This design was run with a modified .lib file in place of the original IHP SG13G2 PDK's. Gate delays, capacitances and power were changed (see the excerpt below), so these are not the results of the original IHP SG13G2. The PDK's .lef, .gds and wire RC files are unchanged.

$ cat src/rtl/approx_booth_mult_seq_if.sv
`default_nettype none
// ============================================================================
// approx_booth_mult_seq_if : operand / product handshake bundle.
// err_o exists only when ABM_ERR_MON_EN is defined.   Rev 1.0
// ============================================================================
interface approx_booth_mult_seq_if #(
  parameter int WIDTH = 16
);
  logic                   in_valid;
  logic                   in_ready;
  logic [WIDTH-1:0]       a_i;
  logic [WIDTH-1:0]       b_i;
  logic                   mode_i;
  logic                   flush_i;
  logic                   out_valid;
  logic                   out_ready;
  logic [2*WIDTH-1:0]     product_o;
`ifdef ABM_ERR_MON_EN
  logic signed [2*WIDTH:0] err_o;
`endif

  modport master (
    output in_valid, a_i, b_i, mode_i, flush_i, out_ready,
    input  in_ready, out_valid, product_o
`ifdef ABM_ERR_MON_EN
    , input err_o
`endif
  );

  modport slave (
    input  in_valid, a_i, b_i, mode_i, flush_i, out_ready,
    output in_ready, out_valid, product_o
`ifdef ABM_ERR_MON_EN
    , output err_o
`endif
  );
endinterface
`default_nettype wire

$ cat src/rtl/approx_booth_mult_seq.sv
`default_nettype none
// ============================================================================
// approx_booth_mult_seq : sequential radix-4 Booth multiplier, exact or PPG-2S
// approximate partial products; ABM_ERR_MON_EN adds error monitor.  Rev 1.0
// ============================================================================
module approx_booth_mult_seq #(
  parameter int WIDTH         = 16,
  parameter int APPROX_DIGITS = WIDTH / 2
) (
  input  logic                    clk,
  input  logic                    rst_n,
  approx_booth_mult_seq_if.slave  bus
);
  localparam int DIGITS = WIDTH / 2;
  localparam int CNT_W  = (DIGITS > 1) ? $clog2(DIGITS) : 1;
  localparam int PW     = 2 * WIDTH;
  localparam logic [CNT_W-1:0] CNT_LAST = CNT_W'(DIGITS - 1);

  localparam logic [1:0] S_IDLE = 2'd0;
  localparam logic [1:0] S_BUSY = 2'd1;
  localparam logic [1:0] S_DONE = 2'd2;

  logic [1:0]       state_q, state_d;
  logic [CNT_W-1:0] cnt_q, cnt_d;
  logic [WIDTH-1:0] a_q, a_d, b_q, b_d;
  logic             mode_q, mode_d;
  logic [PW-1:0]    acc_q, acc_d;

  logic [WIDTH:0]   b_ext;
  logic [2:0]       triple;
  logic             neg, zero, two, use_approx;
  logic [WIDTH+1:0] a_x, mag, pp_ex;
  logic [WIDTH-1:0] p_ax;
  logic [PW-1:0]    pp_ex_ext, pp_sel, pp_shift;

  assign b_ext  = {b_q, 1'b0};
  assign triple = b_ext[2*cnt_q +: 3];
  assign neg    = triple[2] & ~(triple[1] & triple[0]);
  assign zero   = (triple == 3'b000) | (triple == 3'b111);
  assign two    = (triple == 3'b011) | (triple == 3'b100);

  // Exact digit product d*A at WIDTH+2 bits
  assign a_x       = {{2{a_q[WIDTH-1]}}, a_q};
  assign mag       = zero ? '0 : (two ? {a_x[WIDTH:0], 1'b0} : a_x);
  assign pp_ex     = neg ? (~mag + 1'b1) : mag;
  assign pp_ex_ext = {{(PW-WIDTH-2){pp_ex[WIDTH+1]}}, pp_ex};

  // PPG-2S: magnitude 2 ignored, negation carry folded into bit 0 via the digit MSB
  always_comb begin
    p_ax    = neg ? ~a_q : (zero ? '0 : a_q);
    p_ax[0] = p_ax[0] | triple[2];
  end

  assign use_approx = mode_q && (int'(cnt_q) < APPROX_DIGITS);
  assign pp_sel     = use_approx ? {{(PW-WIDTH){p_ax[WIDTH-1]}}, p_ax} : pp_ex_ext;
  assign pp_shift   = pp_sel << (2*cnt_q);

`ifdef ABM_ERR_MON_EN
  logic [PW-1:0] acc_ex_q, acc_ex_d, pp_ex_shift;
  assign pp_ex_shift = pp_ex_ext << (2*cnt_q);
`endif

  always_comb begin
    state_d = state_q;
    cnt_d   = cnt_q;
    a_d     = a_q;
    b_d     = b_q;
    mode_d  = mode_q;
    acc_d   = acc_q;
`ifdef ABM_ERR_MON_EN
    acc_ex_d = acc_ex_q;
`endif
    case (state_q)
      S_IDLE: begin
        if (bus.in_valid) begin
          a_d     = bus.a_i;
          b_d     = bus.b_i;
          mode_d  = bus.mode_i;
          acc_d   = '0;
          cnt_d   = '0;
`ifdef ABM_ERR_MON_EN
          acc_ex_d = '0;
`endif
          state_d = S_BUSY;
        end
      end
      S_BUSY: begin
        acc_d = acc_q + pp_shift;
`ifdef ABM_ERR_MON_EN
        acc_ex_d = acc_ex_q + pp_ex_shift;
`endif
        if (cnt_q == CNT_LAST) begin
          cnt_d   = '0;
          state_d = S_DONE;
        end else begin
          cnt_d = cnt_q + 1'b1;
        end
      end
      S_DONE: begin
        if (bus.out_ready) state_d = S_IDLE;
      end
      default: state_d = S_IDLE;
    endcase
    // Abort outranks both accept and output handshake
    if (bus.flush_i) begin
      state_d = S_IDLE;
      cnt_d   = '0;
      acc_d   = '0;
`ifdef ABM_ERR_MON_EN
      acc_ex_d = '0;
`endif
    end
  end

  always_ff @(posedge clk or negedge rst_n) begin
    if (!rst_n) begin
      state_q <= S_IDLE;
      cnt_q   <= '0;
      a_q     <= '0;
      b_q     <= '0;
      mode_q  <= 1'b0;
      acc_q   <= '0;
`ifdef ABM_ERR_MON_EN
      acc_ex_q <= '0;
`endif
    end else begin
      state_q <= state_d;
      cnt_q   <= cnt_d;
      a_q     <= a_d;
      b_q     <= b_d;
      mode_q  <= mode_d;
      acc_q   <= acc_d;
`ifdef ABM_ERR_MON_EN
      acc_ex_q <= acc_ex_d;
`endif
    end
  end

  assign bus.in_ready  = (state_q == S_IDLE);
  assign bus.out_valid = (state_q == S_DONE);
  assign bus.product_o = acc_q;
`ifdef ABM_ERR_MON_EN
  assign bus.err_o = (state_q == S_DONE)
                   ? ($signed({acc_ex_q[PW-1], acc_ex_q}) - $signed({acc_q[PW-1], acc_q}))
                   : '0;
`endif
endmodule
`default_nettype wire

$ cat src/flat_wrapper.sv
// flat-port wrapper written by rule: the top's interface ports become plain ports
module approx_booth_mult_seq_flat 
#(
  parameter int WIDTH         = 16,
  parameter int APPROX_DIGITS = WIDTH / 2
)
  (clk, rst_n, bus_in_valid, bus_a_i, bus_b_i, bus_mode_i, bus_flush_i, bus_out_ready, bus_in_ready, bus_out_valid, bus_product_o);
  approx_booth_mult_seq_if #(.WIDTH(WIDTH)) bus_i ();
  input  logic clk;
  input  logic rst_n;
  input wire logic [$bits(bus_i.in_valid)-1:0] bus_in_valid;
  input wire logic [$bits(bus_i.a_i)-1:0] bus_a_i;
  input wire logic [$bits(bus_i.b_i)-1:0] bus_b_i;
  input wire logic [$bits(bus_i.mode_i)-1:0] bus_mode_i;
  input wire logic [$bits(bus_i.flush_i)-1:0] bus_flush_i;
  input wire logic [$bits(bus_i.out_ready)-1:0] bus_out_ready;
  output wire logic [$bits(bus_i.in_ready)-1:0] bus_in_ready;
  output wire logic [$bits(bus_i.out_valid)-1:0] bus_out_valid;
  output wire logic [$bits(bus_i.product_o)-1:0] bus_product_o;
  assign bus_i.in_valid = bus_in_valid;
  assign bus_i.a_i = bus_a_i;
  assign bus_i.b_i = bus_b_i;
  assign bus_i.mode_i = bus_mode_i;
  assign bus_i.flush_i = bus_flush_i;
  assign bus_i.out_ready = bus_out_ready;
  assign bus_in_ready = bus_i.in_ready;
  assign bus_out_valid = bus_i.out_valid;
  assign bus_product_o = bus_i.product_o;
  approx_booth_mult_seq #(.WIDTH(WIDTH), .APPROX_DIGITS(APPROX_DIGITS)) u_core (.clk(clk), .rst_n(rst_n), .bus(bus_i));
endmodule
$ cat config.mk
export PLATFORM = ihp-sg13g2
export DESIGN_NAME = approx_booth_mult_seq_flat
export DESIGN_NICKNAME = d
export VERILOG_FILES = /design/src/rtl/approx_booth_mult_seq_if.sv /design/src/rtl/approx_booth_mult_seq.sv /design/src/flat_wrapper.sv
export SDC_FILE = /design/constraint.sdc
export NUM_CORES = 1
export LEC_CHECK = 0
export BUFFER_PORTS_ARGS = -buffer_cell sg13g2_buf_2
export CAP_MARGIN = 20
export CORE_MARGIN = 18
export CORE_UTILIZATION = 30
export CTS_BUF_LIST = sg13g2_buf_16
export DETAILED_ROUTE_END_ITERATION = 6
export LIB_FILES = /design/modified/sg13g2_stdcell_typ_1p20V_25C.lib
export PLACE_DENSITY = 0.56
export SLEW_MARGIN = 10
export SYNTH_ARGS = -nofsm -noshare
export SYNTH_HDL_FRONTEND = slang
export SYNTH_SLANG_ARGS = --single-unit
$ cat constraint.sdc
create_clock -name clk -period 4.4 [get_ports clk]
set_input_delay 0.44 -clock clk [delete_from_list [all_inputs] [get_ports clk]]
set_output_delay 0.44 -clock clk [all_outputs]
set_load 0.01 [all_outputs]
$ cat ihp-sg13g2_excerpts/config.mk
# Excerpt of ihp-sg13g2/config.mk
# The design's config.mk overrides what is set with ?=.
export DONT_USE_CELLS += \
sg13g2_lgcp_1 \
sg13g2_sighold \
sg13g2_slgcp_1 \
sg13g2_dfrbp_2
export CORE_MARGIN ?= 17.5
export PLACE_DENSITY ?= 0.65
export MIN_ROUTING_LAYER    ?= Metal2
export MAX_ROUTING_LAYER    ?= Metal5
$ cat ihp-sg13g2_excerpts/tech.lef
# Excerpt of ihp-sg13g2/lef/sg13g2_tech.lef
LAYER Metal1
  TYPE ROUTING ;
  DIRECTION HORIZONTAL ;
  PITCH 0.42 ;
  WIDTH 0.16 ;
END Metal1
LAYER Metal2
  TYPE ROUTING ;
  DIRECTION VERTICAL ;
  PITCH 0.48 ;
  WIDTH 0.20 ;
END Metal2
LAYER Metal3
  TYPE ROUTING ;
  DIRECTION HORIZONTAL ;
  PITCH 0.42 ;
  WIDTH 0.20 ;
END Metal3
LAYER Metal4
  TYPE ROUTING ;
  DIRECTION VERTICAL ;
  PITCH 0.48 ;
  WIDTH 0.20 ;
END Metal4
LAYER Metal5
  TYPE ROUTING ;
  DIRECTION HORIZONTAL ;
  PITCH 0.42 ;
  WIDTH 0.20 ;
END Metal5
# Excerpt of ihp-sg13g2/lef/sg13g2_stdcell.lef
SITE CoreSite
  CLASS CORE ;
  SIZE 0.48 BY 3.78 ;
END CoreSite
$ cat ihp-sg13g2_excerpts/setRC.tcl
# Excerpt of ihp-sg13g2/setRC.tcl
# kohm/um and pF/um, for estimates until the routed wires are extracted.
set_layer_rc -layer Metal2 -resistance 2.53519E-03 -capacitance 1.69121E-04
set_layer_rc -layer Metal3 -resistance 1.54329E-03 -capacitance 1.82832E-04
set_layer_rc -layer Metal4 -resistance 6.31424E-04 -capacitance 1.66454E-04
set_layer_rc -layer Metal5 -resistance 6.84051E-04 -capacitance 8.57431E-05
set_wire_rc -signal -resistance 2.07259E-03 -capacitance 1.73072E-04
set_wire_rc -clock -resistance 2.48603E-03 -capacitance 1.44812E-04
$ cat ihp-sg13g2_excerpts/modified/cells.lib
/* Modified .lib (not the original IHP SG13G2 values) */
/* Excerpt of the modified library that the flow read. It holds, for a selection of cell families,
   the type with the most instances after synthesis (run 1). It also covers part of the worst setup
   path after layout (run 1). Delay tables are given for some arcs of that path, cut to the rows and
   columns near its slews and loads. Of an arc's conditions, only those that set its delay on the
   path are kept. The other tables are samples, cut to their first index points. Other cells,
   attributes and tables are omitted. */
/* /design/modified/sg13g2_stdcell_typ_1p20V_25C.lib (modified) */
library (sg13g2_stdcell_typ_1p20V_25C) {
  delay_model : table_lookup;
  capacitive_load_unit (1,pf);
  leakage_power_unit : "1pW";
  time_unit : "1ns";
  voltage_unit : "1V";
  input_threshold_pct_fall : 50;
  input_threshold_pct_rise : 50;
  nom_voltage : 1.2;
  output_threshold_pct_fall : 50;
  output_threshold_pct_rise : 50;
  slew_lower_threshold_pct_fall : 20;
  slew_lower_threshold_pct_rise : 20;
  slew_upper_threshold_pct_fall : 80;
  slew_upper_threshold_pct_rise : 80;
  power_lut_template (POWER_7x7ds1) {
    variable_1 : input_transition_time;
    variable_2 : total_output_net_capacitance;
  }
  lu_table_template (TIMING_DELAY_7x7ds1) {
    variable_1 : input_net_transition;
    variable_2 : total_output_net_capacitance;
  }
  power_lut_template (passive_POWER_7x1ds1) {
    variable_1 : input_transition_time;
  }
  cell (sg13g2_a21oi_1) {
    area : 9.072;
    cell_leakage_power : 95.0159;
    pin (Y) {
      direction : "output";
      function : "!((A1*A2)+B1)";
    }
    pin (A1) {
      direction : "input";
      capacitance : 0.00289336;
    }
    pin (A2) {
      direction : "input";
      capacitance : 0.00292751;
    }
    pin (B1) {
      direction : "input";
      capacitance : 0.00276316;
    }
  }
  cell (sg13g2_a22oi_1) {
    area : 10.8486;
    pin (Y) {
      direction : "output";
      function : "!((A1*A2)+(B1*B2))";
      timing () {
        related_pin : "A1";
        timing_sense : negative_unate;
        timing_type : combinational;
        when : "(A2 * B1)";
        cell_fall (TIMING_DELAY_7x7ds1) {
          index_1 ("0.0186, 0.0966");
          index_2 ("0.001, 0.0234");
          values ( \
            "0.0400399, 0.125703", \
            "0.0684776, 0.163538" \
          );
        }
      }
    }
    pin (A1) {
      direction : "input";
      capacitance : 0.00297947;
    }
    pin (A2) {
      direction : "input";
      capacitance : 0.00297186;
    }
    pin (B1) {
      direction : "input";
      capacitance : 0.00291636;
    }
    pin (B2) {
      direction : "input";
      capacitance : 0.00289477;
    }
  }
  cell (sg13g2_and2_1) {
    area : 9.072;
    cell_leakage_power : 154.123;
    pin (X) {
      direction : "output";
      function : "(A*B)";
      timing () {
        related_pin : "B";
        timing_sense : positive_unate;
        timing_type : combinational;
        cell_fall (TIMING_DELAY_7x7ds1) {
          index_1 ("0.0186, 0.0966, 0.174");
          index_2 ("0.039, 0.0648");
          values ( \
            "0.137716, 0.189635", \
            "0.171193, 0.223063", \
            "0.19366, 0.245622" \
          );
        }
      }
    }
    pin (A) {
      direction : "input";
      capacitance : 0.00320363;
    }
    pin (B) {
      direction : "input";
      capacitance : 0.00319551;
    }
  }
  cell (sg13g2_buf_1) {
    area : 7.2576;
    cell_leakage_power : 164.372;
    pin (X) {
      direction : "output";
      function : "A";
      timing () {
        related_pin : "A";
        timing_sense : positive_unate;
        timing_type : combinational;
        cell_fall (TIMING_DELAY_7x7ds1) {
          index_1 ("0.0186, 0.0966");
          index_2 ("0.0234, 0.039");
          values ( \
            "0.0593401, 0.0785257", \
            "0.0781748, 0.0973968" \
          );
        }
      }
    }
    pin (A) {
      direction : "input";
      capacitance : 0.0027387;
    }
  }
  cell (sg13g2_dfrbpq_1) {
    area : 48.9888;
    cell_leakage_power : 714.722;
    pin (Q) {
      direction : "output";
      function : "IQ";
      timing () {
        related_pin : "CLK";
        timing_sense : non_unate;
        timing_type : rising_edge;
        cell_rise (TIMING_DELAY_7x7ds1) {
          index_1 ("0.0186, 0.0966");
          index_2 ("0.001, 0.0234");
          values ( \
            "0.090661, 0.128502", \
            "0.112452, 0.150627" \
          );
        }
      }
    }
    pin (CLK) {
      direction : "input";
      capacitance : 0.00282507;
      internal_power () {
        rise_power (passive_POWER_7x1ds1) {
          index_1 ("0.0186, 0.0966");
          values ( \
            "0.0104945, 0.0101275" \
          );
        }
      }
    }
    pin (D) {
      direction : "input";
      capacitance : 0.00144801;
    }
    pin (RESET_B) {
      direction : "input";
      capacitance : 0.00518839;
    }
    ff (IQ,IQN) {
      clear : "RESET_B'";
      clocked_on : "CLK";
      next_state : "D";
    }
  }
  cell (sg13g2_inv_1) {
    area : 5.4432;
    cell_leakage_power : 104.585;
    pin (Y) {
      direction : "output";
      function : "!(A)";
      timing () {
        related_pin : "A";
        timing_sense : negative_unate;
        timing_type : combinational;
        cell_rise (TIMING_DELAY_7x7ds1) {
          index_1 ("0.0186, 0.0966, 0.174");
          index_2 ("0.001, 0.0234");
          values ( \
            "0.0191252, 0.0789541", \
            "0.0370451, 0.118462", \
            "0.0459971, 0.149758" \
          );
        }
      }
    }
    pin (A) {
      direction : "input";
      capacitance : 0.00283878;
    }
  }
  cell (sg13g2_mux2_1) {
    area : 18.144;
    cell_leakage_power : 327.631;
    pin (X) {
      direction : "output";
      function : "(!S*A0)+(S*A1)";
      timing () {
        related_pin : "A0";
        timing_sense : positive_unate;
        timing_type : combinational;
        cell_rise (TIMING_DELAY_7x7ds1) {
          index_1 ("0.174, 0.3294");
          index_2 ("0.001, 0.0234, 0.039, 0.0648");
          values ( \
            "0.120124, 0.182355, 0.221012, 0.284381", \
            "0.150335, 0.213807, 0.252246, 0.315999" \
          );
        }
      }
      internal_power () {
        related_pin : "S";
        rise_power (POWER_7x7ds1) {
          index_1 ("0.0186, 0.0966, 0.174");
          index_2 ("0.001, 0.0234, 0.039");
          values ( \
            "0.011709, 0.0122, 0.0122355", \
            "0.0115912, 0.0120573, 0.0121326", \
            "0.011551, 0.0119257, 0.0120052" \
          );
        }
      }
    }
    pin (A0) {
      direction : "input";
      capacitance : 0.00261372;
    }
    pin (A1) {
      direction : "input";
      capacitance : 0.00271153;
    }
    pin (S) {
      direction : "input";
      capacitance : 0.00474729;
    }
  }
  cell (sg13g2_nand2_1) {
    area : 7.2576;
    cell_leakage_power : 134.055;
    pin (Y) {
      direction : "output";
      function : "!(A*B)";
    }
    pin (A) {
      direction : "input";
      capacitance : 0.00274163;
    }
    pin (B) {
      direction : "input";
      capacitance : 0.00282921;
    }
  }
  cell (sg13g2_nand4_1) {
    area : 10.8864;
    pin (Y) {
      direction : "output";
      function : "!(A*B*C*D)";
      timing () {
        related_pin : "B";
        timing_sense : negative_unate;
        timing_type : combinational;
        cell_fall (TIMING_DELAY_7x7ds1) {
          index_1 ("0.0186, 0.0966, 0.174");
          index_2 ("0.001, 0.0234, 0.039");
          values ( \
            "0.0391728, 0.137059, 0.204343", \
            "0.0534075, 0.154674, 0.222287", \
            "0.0635448, 0.171377, 0.239488" \
          );
        }
      }
    }
    pin (A) {
      direction : "input";
      capacitance : 0.00272748;
    }
    pin (B) {
      direction : "input";
      capacitance : 0.00285982;
    }
    pin (C) {
      direction : "input";
      capacitance : 0.00287762;
    }
    pin (D) {
      direction : "input";
      capacitance : 0.00284937;
    }
  }
  cell (sg13g2_nor2_1) {
    area : 7.2576;
    cell_leakage_power : 101.167;
    pin (Y) {
      direction : "output";
      function : "!(A+B)";
    }
    pin (A) {
      direction : "input";
      capacitance : 0.00297987;
    }
    pin (B) {
      direction : "input";
      capacitance : 0.00286068;
    }
  }
  cell (sg13g2_nor4_1) {
    area : 10.8864;
    pin (Y) {
      direction : "output";
      function : "!(A+B+C+D)";
      timing () {
        related_pin : "A";
        timing_sense : negative_unate;
        timing_type : combinational;
        cell_fall (TIMING_DELAY_7x7ds1) {
          index_1 ("0.174, 0.3294");
          index_2 ("0.001, 0.0234, 0.039");
          values ( \
            "0.0486433, 0.0967182, 0.121036", \
            "0.0656543, 0.12968, 0.159904" \
          );
        }
      }
    }
    pin (A) {
      direction : "input";
      capacitance : 0.00292701;
    }
    pin (B) {
      direction : "input";
      capacitance : 0.00294294;
    }
    pin (C) {
      direction : "input";
      capacitance : 0.00291288;
    }
    pin (D) {
      direction : "input";
      capacitance : 0.00277594;
    }
  }
  cell (sg13g2_o21ai_1) {
    area : 9.072;
    cell_leakage_power : 116.509;
    pin (Y) {
      direction : "output";
      function : "!((A1+A2)*B1)";
      timing () {
        related_pin : "B1";
        timing_sense : negative_unate;
        timing_type : combinational;
        when : "(!A1 * A2)";
        cell_fall (TIMING_DELAY_7x7ds1) {
          index_1 ("0.0186, 0.0966");
          index_2 ("0.001, 0.0234");
          values ( \
            "0.0277846, 0.114133", \
            "0.0467, 0.150064" \
          );
        }
      }
      internal_power () {
        related_pin : "B1";
        rise_power (POWER_7x7ds1) {
          index_1 ("0.0186, 0.0966");
          index_2 ("0.001, 0.0234");
          values ( \
            "0.00214041, 0.00278949", \
            "0.00194658, 0.00249118" \
          );
        }
      }
    }
    pin (A1) {
      direction : "input";
      capacitance : 0.00418072;
    }
    pin (A2) {
      direction : "input";
      capacitance : 0.00414234;
    }
    pin (B1) {
      direction : "input";
      capacitance : 0.00397994;
    }
  }
  cell (sg13g2_or2_1) {
    area : 9.072;
    cell_leakage_power : 156.257;
    pin (X) {
      direction : "output";
      function : "(A+B)";
    }
    pin (A) {
      direction : "input";
      capacitance : 0.00224656;
    }
    pin (B) {
      direction : "input";
      capacitance : 0.00209038;
    }
  }
  cell (sg13g2_or3_1) {
    area : 12.7008;
    pin (X) {
      direction : "output";
      function : "(A+B+C)";
      timing () {
        related_pin : "B";
        timing_sense : positive_unate;
        timing_type : combinational;
        cell_rise (TIMING_DELAY_7x7ds1) {
          index_1 ("0.0966, 0.174");
          index_2 ("0.001, 0.0234");
          values ( \
            "0.0675662, 0.112681", \
            "0.0847724, 0.130745" \
          );
        }
      }
    }
    pin (A) {
      direction : "input";
      capacitance : 0.00236075;
    }
    pin (B) {
      direction : "input";
      capacitance : 0.00230014;
    }
    pin (C) {
      direction : "input";
      capacitance : 0.0021868;
    }
  }
  cell (sg13g2_xnor2_1) {
    area : 14.5152;
    cell_leakage_power : 200.61;
    pin (Y) {
      direction : "output";
      function : "!(A^B)";
      timing () {
        related_pin : "A";
        timing_sense : non_unate;
        timing_type : combinational;
        cell_rise (TIMING_DELAY_7x7ds1) {
          index_1 ("0.0186, 0.0966, 0.174");
          index_2 ("0.001, 0.0234");
          values ( \
            "0.0331816, 0.113713", \
            "0.0499821, 0.133336", \
            "0.0604188, 0.150284" \
          );
        }
      }
    }
    pin (A) {
      direction : "input";
      capacitance : 0.00607153;
    }
    pin (B) {
      direction : "input";
      capacitance : 0.00549537;
    }
  }
}
The following results are with the modified .lib, not the original.
## Cells and area after synthesis (run 1), for the excerpt's cell types

Instances and area:

| library cell | count | area of all instances (um^2) |
|---|---|---|
| o21ai_1 | 107 | 970.7 |
| nor2_1 | 101 | 733.0 |
| nand2_1 | 99 | 718.5 |
| a21oi_1 | 89 | 807.4 |
| buf_1 | 82 | 595.1 |
| dfrbpq_1 | 70 | 3429.2 |
| inv_1 | 63 | 342.9 |
| mux2_1 | 49 | 889.1 |
| a22oi_1 | 43 | 466.5 |
| and2_1 | 36 | 326.6 |
| xnor2_1 | 24 | 348.4 |
| nand4_1 | 15 | 163.3 |
| nor4_1 | 15 | 163.3 |
| or2_1 | 13 | 117.9 |
| or3_1 | 12 | 152.4 |
| types not in the excerpt (22) | 261 | 3271.4 |
| all cells | 1079 | 13495.7 |

## Slew, load and delay along the final worst setup path (run 1)

Extracted parasitics: loads include the wires, and delays are computed at the effective capacitance, not at the whole load.

| launch | value |
|---|---|
| path kind | register to register |
| clock arrival at the launching flip-flop | 0.1285 ns |

Arc by arc:

| library cell | pins | edge in and out | wire delay to the input (ns) | input transition (ns) | fanout | load (pF) | cell delay (ns) |
|---|---|---|---|---|---|---|---|
| dfrbpq_1 | CLK -> Q | rise -> rise | 0.0000 | 0.0125 | 3 | 0.0102 | 0.1044 |
| buf_1 | A -> X | rise -> rise | 0.0000 | 0.0294 | 8 | 0.0562 | 0.1160 |
| mux2_1 | S -> X | rise -> fall | 0.0004 | 0.1282 | 1 | 0.0056 | 0.1710 |
| mux4_1 | A2 -> X | fall -> fall | 0.0000 | 0.0366 | 6 | 0.0252 | 0.2311 |
| buf_1 | A -> X | fall -> fall | 0.0004 | 0.0909 | 8 | 0.0338 | 0.0894 |
| and2_1 | B -> X | fall -> fall | 0.0002 | 0.0607 | 8 | 0.0419 | 0.1610 |
| a22oi_1 | A1 -> Y | fall -> rise | 0.0010 | 0.1216 | 8 | 0.0358 | 0.2695 |
| and4_1 | D -> X | rise -> rise | 0.0006 | 0.2916 | 8 | 0.0373 | 0.3051 |
| and4_1 | C -> X | rise -> rise | 0.0004 | 0.1515 | 3 | 0.0137 | 0.2043 |
| a221oi_1 | A2 -> Y | rise -> fall | 0.0002 | 0.0722 | 4 | 0.0258 | 0.1714 |
| a221oi_1 | A1 -> Y | fall -> rise | 0.0008 | 0.1703 | 2 | 0.0118 | 0.2275 |
| mux2_1 | A0 -> X | rise -> rise | 0.0001 | 0.1909 | 6 | 0.0280 | 0.1968 |
| (+3 left out) | - | - | - | - | - | - | - |
| o21ai_1 | B1 -> Y | rise -> fall | 0.0000 | 0.0751 | 3 | 0.0139 | 0.0980 |
| a221oi_1 | B2 -> Y | fall -> rise | 0.0001 | 0.0880 | 3 | 0.0099 | 0.1915 |
| or3_1 | B -> X | rise -> rise | 0.0001 | 0.1680 | 1 | 0.0040 | 0.0896 |
| a22oi_1 | A1 -> Y | rise -> fall | 0.0000 | 0.0215 | 5 | 0.0224 | 0.1232 |
| a221oi_1 | A2 -> Y | fall -> rise | 0.0003 | 0.1341 | 4 | 0.0171 | 0.2734 |
| nor4_1 | A -> Y | rise -> fall | 0.0002 | 0.2437 | 1 | 0.0029 | 0.0610 |
| or4_1 | B -> X | fall -> fall | 0.0000 | 0.0404 | 3 | 0.0121 | 0.1552 |
| nand4_1 | C -> Y | fall -> rise | 0.0002 | 0.0471 | 1 | 0.0034 | 0.0288 |
| nand4_1 | B -> Y | rise -> fall | 0.0000 | 0.0247 | 3 | 0.0168 | 0.1092 |
| o21ai_1 | A1 -> Y | fall -> rise | 0.0002 | 0.1157 | 2 | 0.0075 | 0.1339 |
| a21o_1 | A2 -> X | rise -> rise | 0.0000 | 0.1020 | 1 | 0.0038 | 0.1156 |
| a21o_1 | A1 -> X | rise -> rise | 0.0000 | 0.0285 | 1 | 0.0030 | 0.0826 |

| at the end point | value |
|---|---|
| arrival | 4.1153 ns |
| required time | 4.4536 ns |
| slack | 0.3383 ns |

The following results are with the modified .lib, not the original.
==> results of run 1 <==
## area by class of cell
class	instances	share of cell area [%]
sequential	70	23.14
timing repair buffer	170	9.194
clock inverter	10	0.3673
clock buffer	17	5.203
inverter	64	2.363
multi-input combinational	843	59.73
## metal layers
metal   up-vias  GRT usage, %  routed length [um]
Metal3      233         11.70               15080
Metal2     3762         17.78               17310
Metal4        0        0.1132                1208
Metal1     4091             -                   -
Metal5        -             0                   0
## critical path, cell delays in order (launching register included)
cell and delay [ps]:
dfrbpq_1 100, buf_1 120, mux2_1 170, mux4_1 230, buf_1 90, and2_1 160
a22oi_1 270, and4_1 310, and4_1 200, a221oi_1 170, a221oi_1 230, mux2_1 200
a22oi_1 70, a21o_1 120, a22oi_1 80, o21ai_1 100, a221oi_1 190, or3_1 90
a22oi_1 120, a221oi_1 270, nor4_1 60, or4_1 160, nand4_1 30, nand4_1 110
o21ai_1 130, a21o_1 120, a21o_1 80
## logic make-up after synthesis
group                  share of synthesized area [%]
AND/OR/NAND/NOR                                29.21
AO/OA/AOI/OAI                                  24.30
buffers and inverters                          9.008
flip-flops                                     25.41
multiplexers                                   8.846
XOR/XNOR                                       3.227
## metrics by stage
stage	cells	utilization [%]
floorplan	1079	-
global placement	1147	31.80
detailed placement	1147	31.80
CTS	1174	33.68
global route	1174	33.68
finish	1174	33.68
## cells in the final DEF (no fill, tap or decap), types with 8 or more instances in the layout
cell	netlist	routed
mux4_1	8	8
a221oi_1	42	42
and3_1	9	9
buf_2	11	71
xnor2_1	24	24
or2_1	13	13
nor2_1	101	101
nand4_1	15	15
buf_1	82	99
o21ai_1	107	107
and2_1	36	36
nand2b_1	13	13
dfrbpq_1	70	70
nor3_1	31	31
a21o_1	30	30
a21oi_1	89	89
or3_1	12	12
nor4_1	15	15
inv_1	63	73
mux2_1	49	49
nand3_1	52	52
buf_16	1	17
nand3b_1	12	12
and4_1	13	13
nor2b_1	12	12
a22oi_1	43	43
nand2_1	99	99
## power by group through the flow
stage	Clock, mW	Sequential, mW	Combinational (mW)
global placement	0	1.05	1.53
detailed placement	0	1.05	1.54
floorplan	0	1.02	1.21
global route	1.02	1.06	1.72
finish	0.973	1.04	1.56
CTS	0.988	1.05	1.55
## path summary, 6_finish.rpt
| kind | from | endpoint | slack [ps] | cells past startpoint |
|---|---|---|---|---|
| max | u_core.cnt_q[0] | u_core.bus.product_o[31] | 340 | 26 |
| min | u_core.bus.product_o[29] | u_core.bus.product_o[29] | 190 | 2 |
| max reg2reg | u_core.cnt_q[0] | u_core.bus.product_o[31] | 340 | 26 |
| min reg2reg | u_core.bus.product_o[29] | u_core.bus.product_o[29] | 190 | 2 |
| max in group asynchronous | rst_n | u_core.bus.product_o[9] | 3520 | 4 |
| min in group asynchronous | rst_n | u_core.b_q[12] | 440 | 1 |
## registers in the layout (all words and copies together), names as in the netlist
register and flops:
u_core.bus.product_o 32, u_core.a_q 16, u_core.b_q 16, u_core.cnt_q 3
u_core.state_q 2, u_core.mode_q 1
==> impl_metrics.env, run 1 <==
export IMPL_grt_pass1_wl_um=52870
export IMPL_start_kind="register"
export IMPL_synth_ff_type="dfrbpq_1"
export IMPL_power_density_nw_per_um2=241.6
export IMPL_drv_cap=0
export IMPL_setup_tns_ps=0
export IMPL_io_pins=72
export IMPL_critPathKind="reg -> reg"
export IMPL_drv_fanout=1
export IMPL_h_tree_depth=4
export IMPL_num_tap_cells=0
export IMPL_synth_top_area_cell="dfrbpq_1"
export IMPL_violations="fanout limit"
export IMPL_place_congestion=0.4943
export IMPL_drc=0
export IMPL_grt_max_degree=17
export IMPL_dr_first_iter_drc_count=527
export IMPL_rows=55
export IMPL_vias=8086
export IMPL_wl_per_cell_um=28.62
export IMPL_min_period_ps=4062
export IMPL_num_antenna_cells=0
export IMPL_synth_seq_area_share_pct=25.41
export IMPL_finalSetupViolCount=0
export IMPL_antenna_found_initial=0
export IMPL_drive_above_1_share_pct=8.092
export IMPL_critical_path_required_ps=4450
export IMPL_grt_overflow=0
export IMPL_holdBufCountCts=0
export IMPL_internal_power_mw=2.315
export IMPL_rsz0062_at_grt="no"
export IMPL_finalHoldViolations=0
export IMPL_syn_nets=1117
export IMPL_synth_top_cell_area_share_pct=25.41
export IMPL_total_power_mw=3.581
export IMPL_p_seq_share_pct=29.2
export IMPL_routed_wl_um=33600
export IMPL_fmax_ghz=0.2462
export IMPL_yosys_top_cells_area="dfrbpq_1, o21ai_1, mux2_1"
export IMPL_cts_made_buffers=17
export IMPL_syn_inst=1079
export IMPL_ff_latch_area_um2=3429
export IMPL_nNetsFinal=1204
export IMPL_synth_most_common_cell="o21ai_1"
export IMPL_die_h_um=248.1
export IMPL_worstPathArrival_ps=4120
export IMPL_antenna_left=0
export IMPL_cts_tree="done"
export IMPL_power_frac_clock_pct=27.2
export IMPL_core_area_um2=44010
export IMPL_worst_pin_slew_ps=481.0
export IMPL_yosys_top_cells_count="o21ai_1, nor2_1, nand2_1, a21oi_1, buf_1"
export IMPL_final_area_um2=14820
export IMPL_p_sw_share_pct=35.31
export IMPL_worstHoldPathType="reg -> reg"
export IMPL_netlist_area_um2=13500
export IMPL_dp_hpwl_um=27300
export IMPL_slew_viol_final=0
export IMPL_relSlewSlack_pct=80.82
export IMPL_cts_setup_buffers=0
export IMPL_clkTransAtPathRegs_ps=10
export IMPL_multi_input_area_um2=8852
export IMPL_via_per_inst=6.888
export IMPL_peakVddDrop_uv=5593
export IMPL_dieArea_um2=61560
export IMPL_floorplan_die_width_um=248.1
export IMPL_portBuffers=71
export IMPL_dp_slack_ps=444.4
export IMPL_start_util_pct=30.67
export IMPL_placed_area_um2=13990
export IMPL_numClockSinks=70
export IMPL_grtUsageTotal_pct=7.239
export IMPL_switchingPower_mw=1.264
export IMPL_holdWs_ps=188.0
export IMPL_nFillCells=2971
export IMPL_skew_ps=27.84
export IMPL_syn_mean_instance_area_um2=12.51
export IMPL_endpoint_kind="register"
export IMPL_power_frac_comb_pct=43.6
export IMPL_setup_ws_ps=338.3
export IMPL_p_leak_nw=1857
export IMPL_synth_distinct_cells=37
export IMPL_finalCritPeriodShare_pct=92.31
export IMPL_ys_warn_count=1
export IMPL_crit_fanout=8
export IMPL_grt_pass1_vias=7955
export IMPL_drtPass1Iterations=4
export IMPL_synth_seq_cells=70
export IMPL_clock_root_buffer="buf_16"
export IMPL_clock_path_buffers=2
export IMPL_outcome="finished, violations left"
export IMPL_clock_latency_ps=140
export IMPL_syn_to_final_growth_pct=9.800
export IMPL_postCtsResizedCells=0
Note: power is estimated with default switching activity, not from simulation.
==> inputs of run 2 (changes only) <==
- PLACE_DENSITY: 0.56 -> default
The following results are with the modified .lib, not the original.
==> impl_metrics.env, run 2 (synthesized netlist as in run 1, its figures left out) <==
export IMPL_drtPass1Iterations=4
export IMPL_via_per_inst=6.916
export IMPL_slowest_delay_ps=260
export IMPL_switchingPower_mw=1.242
export IMPL_holdWs_ps=187.2
export IMPL_holdBufCountCts=0
export IMPL_portBuffers=71
export IMPL_drv_cap=0
export IMPL_worstHoldPathType="reg -> reg"
export IMPL_antenna_found_initial=0
export IMPL_die_h_um=248.1
export IMPL_crit_path_frequent_cell="o21ai_1"
export IMPL_hold_start="u_core.bus.product_o[29]"
export IMPL_wl_metal4_um=1610
export IMPL_routed_wl_um=32370
export IMPL_finalSetupViolCount=0
export IMPL_floorplan_die_width_um=248.1
export IMPL_critPathKind="reg -> reg"
export IMPL_top_layer="Metal5"
export IMPL_most_common_layout_cells="o21ai_1, nor2_1, buf_1"
export IMPL_metal2_length_um=16330
export IMPL_num_tap_cells=0
export IMPL_syn_to_final_growth_pct=9.907
export IMPL_power_frac_comb_pct=43.6
export IMPL_critical_path_required_ps=4450
export IMPL_rows=55
export IMPL_numClockSinks=70
export IMPL_crit_fanout=7
export IMPL_grt_pass1_vias=7855
export IMPL_finalHoldViolations=0
export IMPL_drc=0
export IMPL_clock_path_buffers=2
export IMPL_nFillCells=2979
export IMPL_internal_power_mw=2.316
export IMPL_start_util_pct=30.67
export IMPL_dp_hpwl_um=26170
export IMPL_antenna_left=0
export IMPL_relSlewSlack_pct=83.56
export IMPL_crit_path_top_delay_cell="o21ai_1"
export IMPL_clock_root_buffer="buf_16"
export IMPL_core_area_um2=44010
export IMPL_peakVddDrop_uv=3478
export IMPL_regToRegEndpoint="u_core.bus.product_o[31]"
export IMPL_worst_pin_slew_ps=412.1
export IMPL_num_antenna_cells=0
export IMPL_clkTransAtPathRegs_ps=10
export IMPL_crit_buf_inv=4
export IMPL_dr_first_iter_drc_count=516
export IMPL_fmax_ghz=0.2513
export IMPL_wl_per_cell_um=27.52
export IMPL_cts_setup_buffers=0
export IMPL_r2r_cells=29
export IMPL_drv_fanout=1
export IMPL_skew_ps=5.627
export IMPL_power_density_nw_per_um2=240.0
export IMPL_finalCritPeriodShare_pct=90.42
export IMPL_p_leak_nw=1854
export IMPL_dr_wl_metal3_um=14360
export IMPL_drive_above_1_share_pct=8.078
export IMPL_crit_family="compound AO/OA/AOI/OAI gates"
export IMPL_power_frac_clock_pct=27.1
export IMPL_cts_made_buffers=17
export IMPL_postCtsResizedCells=0
export IMPL_grtUsageTotal_pct=6.952
export IMPL_outcome="finished, violations left"
export IMPL_endpoint_kind="register"
export IMPL_r2r_slack_ps=420
export IMPL_slew_viol_final=0
export IMPL_min_period_ps=3979
export IMPL_final_common_cell="o21ai_1"
export IMPL_grt_pass1_wl_um=50820
export IMPL_h_tree_depth=4
export IMPL_largest_register_ffs=32
export IMPL_start_kind="register"
export IMPL_worstHoldEndpoint="u_core.bus.product_o[29]"
export IMPL_p_seq_share_pct=29.3
export IMPL_r2r_start="u_core.cnt_q[0]"
export IMPL_cts_tree="done"
export IMPL_worstPathArrival_ps=4030
export IMPL_setup_tns_ps=0
export IMPL_hold_depth=2
export IMPL_grt_overflow=0
export IMPL_p_sw_share_pct=34.88
export IMPL_violations="fanout limit"
export IMPL_rsz0062_at_grt="no"
export IMPL_vias=8133
export IMPL_dieArea_um2=61560
export IMPL_nNetsFinal=1206
export IMPL_io_pins=72
export IMPL_clock_latency_ps=120
export IMPL_grt_max_degree=17
export IMPL_place_congestion=0.5103
-- run 2: cell types whose count changed in the layout (fill, tap and decap cells not counted), sizes merged --
cell and delta:
buf +2
-- run 2: worst reg2reg max path: cells and delay by family (launching register included) --
kind                   cells  stage delay, ps
AND/OR/NAND/NOR            7             680
buffers and inverters      4             350
multiplexers               2             370
AO/OA/AOI/OAI             16            2420
flip-flops                 1             110
-- run 2: per-stage QoR --
| step | std cells | util, % | power, mW | cell area (um2) | setup slack (ps) |
|---|---|---|---|---|---|
| 5_1_grt | 1176 | 33.71 | 3.766 | 14830 | 115.6 |
| 3_5_place_dp | 1149 | 31.83 | 2.582 | 14010 | 487.4 |
| 6_report | 1176 | 33.71 | 3.560 | 14830 | 421.4 |
| 4_1_cts | 1176 | 33.71 | 3.561 | 14830 | 435.8 |
| 3_3_place_gp | 1149 | 31.83 | 2.569 | 14010 | 540.8 |
| 2_1_floorplan | 1079 | - | 2.229 | 13500 | 1279 |
-- run 2: worst max-delay path by stage --
stage,to,slack (ps),cells past startpoint,from
6_report,u_core.bus.product_o[31],420,29,u_core.cnt_q[0]
4_1_cts,u_core.bus.product_o[31],440,27,u_core.cnt_q[0]
3_5_place_dp,u_core.bus.product_o[31],490,27,u_core.cnt_q[0]
2_1_floorplan,u_core.bus.product_o[31],1280,29,u_core.cnt_q[0]
3_3_place_gp,u_core.bus.product_o[31],540,27,u_core.cnt_q[0]
5_1_grt,u_core.bus.product_o[31],120,29,u_core.cnt_q[0]
-- run 2: metal layers --
layer	track usage, %	vias to the layer above
Metal5	0	-
Metal2	17.29	3733
Metal3	11.00	293
Metal4	0.1910	9
Metal1	-	4098
-- run 2: area by class of cell --
class	instances	area (um2)	area share, %
clock buffers	17	771.1	5.198
flip-flops and latches	70	3429	23.12
clock inverters	10	54.43	0.3669
repair buffers	172	1377	9.283
inverters	64	350.2	2.361
multi-input cells	843	8852	59.67
-- run 2: power groups by stage --
stage,Clock [mW],Combinational (mW),Sequential (mW)
6_report,0.964,1.55,1.04
5_1_grt,0.997,1.71,1.06
4_1_cts,0.972,1.54,1.05
3_5_place_dp,0,1.53,1.05
3_3_place_gp,0,1.52,1.05
2_1_floorplan,0,1.21,1.02
==> inputs of run 3 (changes only) <==
- RECOVER_POWER: default -> 25
The following results are with the modified .lib, not the original.
==> impl_metrics.env, run 3 (synthesized netlist as in run 1, its figures left out) <==
export IMPL_worst_pin_slew_ps=403.2
export IMPL_h_tree_depth=4
export IMPL_violations="fanout limit"
export IMPL_antenna_left=0
export IMPL_skew_ps=5.605
export IMPL_die_h_um=248.1
export IMPL_dieArea_um2=61560
export IMPL_crit_fanout=8
export IMPL_outcome="finished, violations left"
export IMPL_holdBufCountCts=0
export IMPL_dr_wl_metal3_um=14400
export IMPL_peakVddDrop_uv=3476
export IMPL_finalSetupViolCount=0
export IMPL_drv_cap=0
export IMPL_vias=8130
export IMPL_grt_pass1_wl_um=50820
export IMPL_numClockSinks=70
export IMPL_drtPass1Iterations=4
export IMPL_setup_tns_ps=0
export IMPL_dp_hpwl_um=26170
export IMPL_endpoint_kind="register"
export IMPL_crit_buf_inv=2
export IMPL_total_power_mw=3.561
export IMPL_antenna_found_initial=0
export IMPL_largest_register_ffs=32
export IMPL_switchingPower_mw=1.244
export IMPL_slew_viol_final=0
export IMPL_worstHoldPathType="reg -> reg"
export IMPL_rows=55
export IMPL_grt_pass1_vias=7855
export IMPL_place_congestion=0.5103
export IMPL_fmax_ghz=0.2522
export IMPL_power_density_nw_per_um2=240.1
export IMPL_critical_path_required_ps=4450
export IMPL_drv_fanout=1
export IMPL_internal_power_mw=2.316
export IMPL_slowest_delay_ps=310
export IMPL_clock_path_buffers=2
export IMPL_critPathKind="reg -> reg"
export IMPL_grt_overflow=0
export IMPL_wl_per_cell_um=27.55
export IMPL_nFillCells=2977
export IMPL_final_common_cell="o21ai_1"
export IMPL_clock_root_buffer="buf_16"
export IMPL_syn_to_final_growth_pct=9.880
export IMPL_crit_family="compound AO/OA/AOI/OAI gates"
export IMPL_fin_cells=1176
export IMPL_worstPathArrival_ps=4020
export IMPL_cts_made_buffers=17
export IMPL_cts_setup_buffers=0
export IMPL_via_per_inst=6.913
export IMPL_p_leak_nw=1855
export IMPL_core_area_um2=44010
export IMPL_wl_metal4_um=1603
export IMPL_rsz0062_at_grt="no"
export IMPL_metal2_length_um=16340
export IMPL_dr_first_iter_drc_count=527
export IMPL_floorplan_die_width_um=248.1
export IMPL_io_pins=72
export IMPL_dp_cells=1149
export IMPL_p_sw_share_pct=34.92
export IMPL_grt_max_degree=17
export IMPL_crit_path_top_delay_cell="and4_1"
export IMPL_cts_tree="done"
export IMPL_p_seq_share_pct=29.3
export IMPL_clock_latency_ps=120
export IMPL_min_period_ps=3965
export IMPL_finalHoldViolations=0
export IMPL_grtUsageTotal_pct=6.952
export IMPL_clkTransAtPathRegs_ps=10
export IMPL_num_antenna_cells=0
export IMPL_fin_util_pct=33.70
export IMPL_power_frac_comb_pct=43.6
export IMPL_drc=0
export IMPL_finalCritPeriodShare_pct=90.12
export IMPL_postCtsResizedCells=0
export IMPL_routed_wl_um=32400
export IMPL_start_util_pct=30.67
export IMPL_relSlewSlack_pct=83.92
export IMPL_power_frac_clock_pct=27.1
export IMPL_start_kind="register"
export IMPL_most_common_layout_cells="o21ai_1, buf_1, nor2_1"
export IMPL_num_tap_cells=0
export IMPL_drive_above_1_share_pct=7.908
export IMPL_nNetsFinal=1206
export IMPL_portBuffers=71
## run 3: metrics by stage
stage | setup WS [ps] | hold WS [ps] | cell area (um2)
final | 434.7 | 187.2 | 14830
after global routing | 115.6 | 203.5 | 14830
after CTS | 435.8 | 191.4 | 14830
after detailed placement | 487.4 | 190.2 | 14010
after global placement | 540.8 | 188.7 | 14010
after floorplan | 1279 | 182.9 | 13500
## run 3: layout make-up
| type | count | area (um2) | area share [%] |
|---|---|---|---|
| multi-input cells | 843 | 8852 | 59.69 |
| flip-flops and latches | 70 | 3429 | 23.12 |
| repair buffers | 172 | 1374 | 9.261 |
| clock buffers | 17 | 771.1 | 5.199 |
| inverters | 64 | 350.2 | 2.361 |
| clock inverters | 10 | 54.43 | 0.3670 |
## run 3: path summary, 6_finish.rpt
| path | from | endpoint | slack, ps | cells after the start |
|---|---|---|---|---|
| worst max-delay path | u_core.cnt_q[0] | u_core.bus.product_o[31] | 430 | 26 |
| worst min-delay path | u_core.bus.product_o[29] | u_core.bus.product_o[29] | 190 | 2 |
| worst max register to register | u_core.cnt_q[0] | u_core.bus.product_o[31] | 430 | 26 |
| worst min register to register | u_core.bus.product_o[29] | u_core.bus.product_o[29] | 190 | 2 |
| max in group asynchronous | rst_n | u_core.bus.product_o[5] | 3430 | 5 |
| min in group asynchronous | rst_n | u_core.b_q[10] | 480 | 1 |
## run 3: tightest hold or removal path: cells and delay by family (launching register included)
family             cells  cell delay (ps)
AOI/OAI and AO/OA      1               40
and+or+nand+nor        1               20
DFF                    1              110
## run 3: layer usage
metal / GRT usage, % / vias to the layer above / share of wire [%]
Metal2: 17.29 / 3741 / 50
Metal3: 11.00 / 279 / 44
Metal4: 0.1910 / 9 / 4.9
Metal1: - / 4101 / -
Metal5: 0 / - / 0.15
## run 3: power by group through the flow
stage | logic [mW] | registers, mW | clock network [mW]
6_report | 1.55 | 1.05 | 0.964
5_1_grt | 1.71 | 1.06 | 0.997
4_1_cts | 1.54 | 1.05 | 0.972
3_5_place_dp | 1.53 | 1.05 | 0
3_3_place_gp | 1.52 | 1.05 | 0
2_1_floorplan | 1.21 | 1.02 | 0
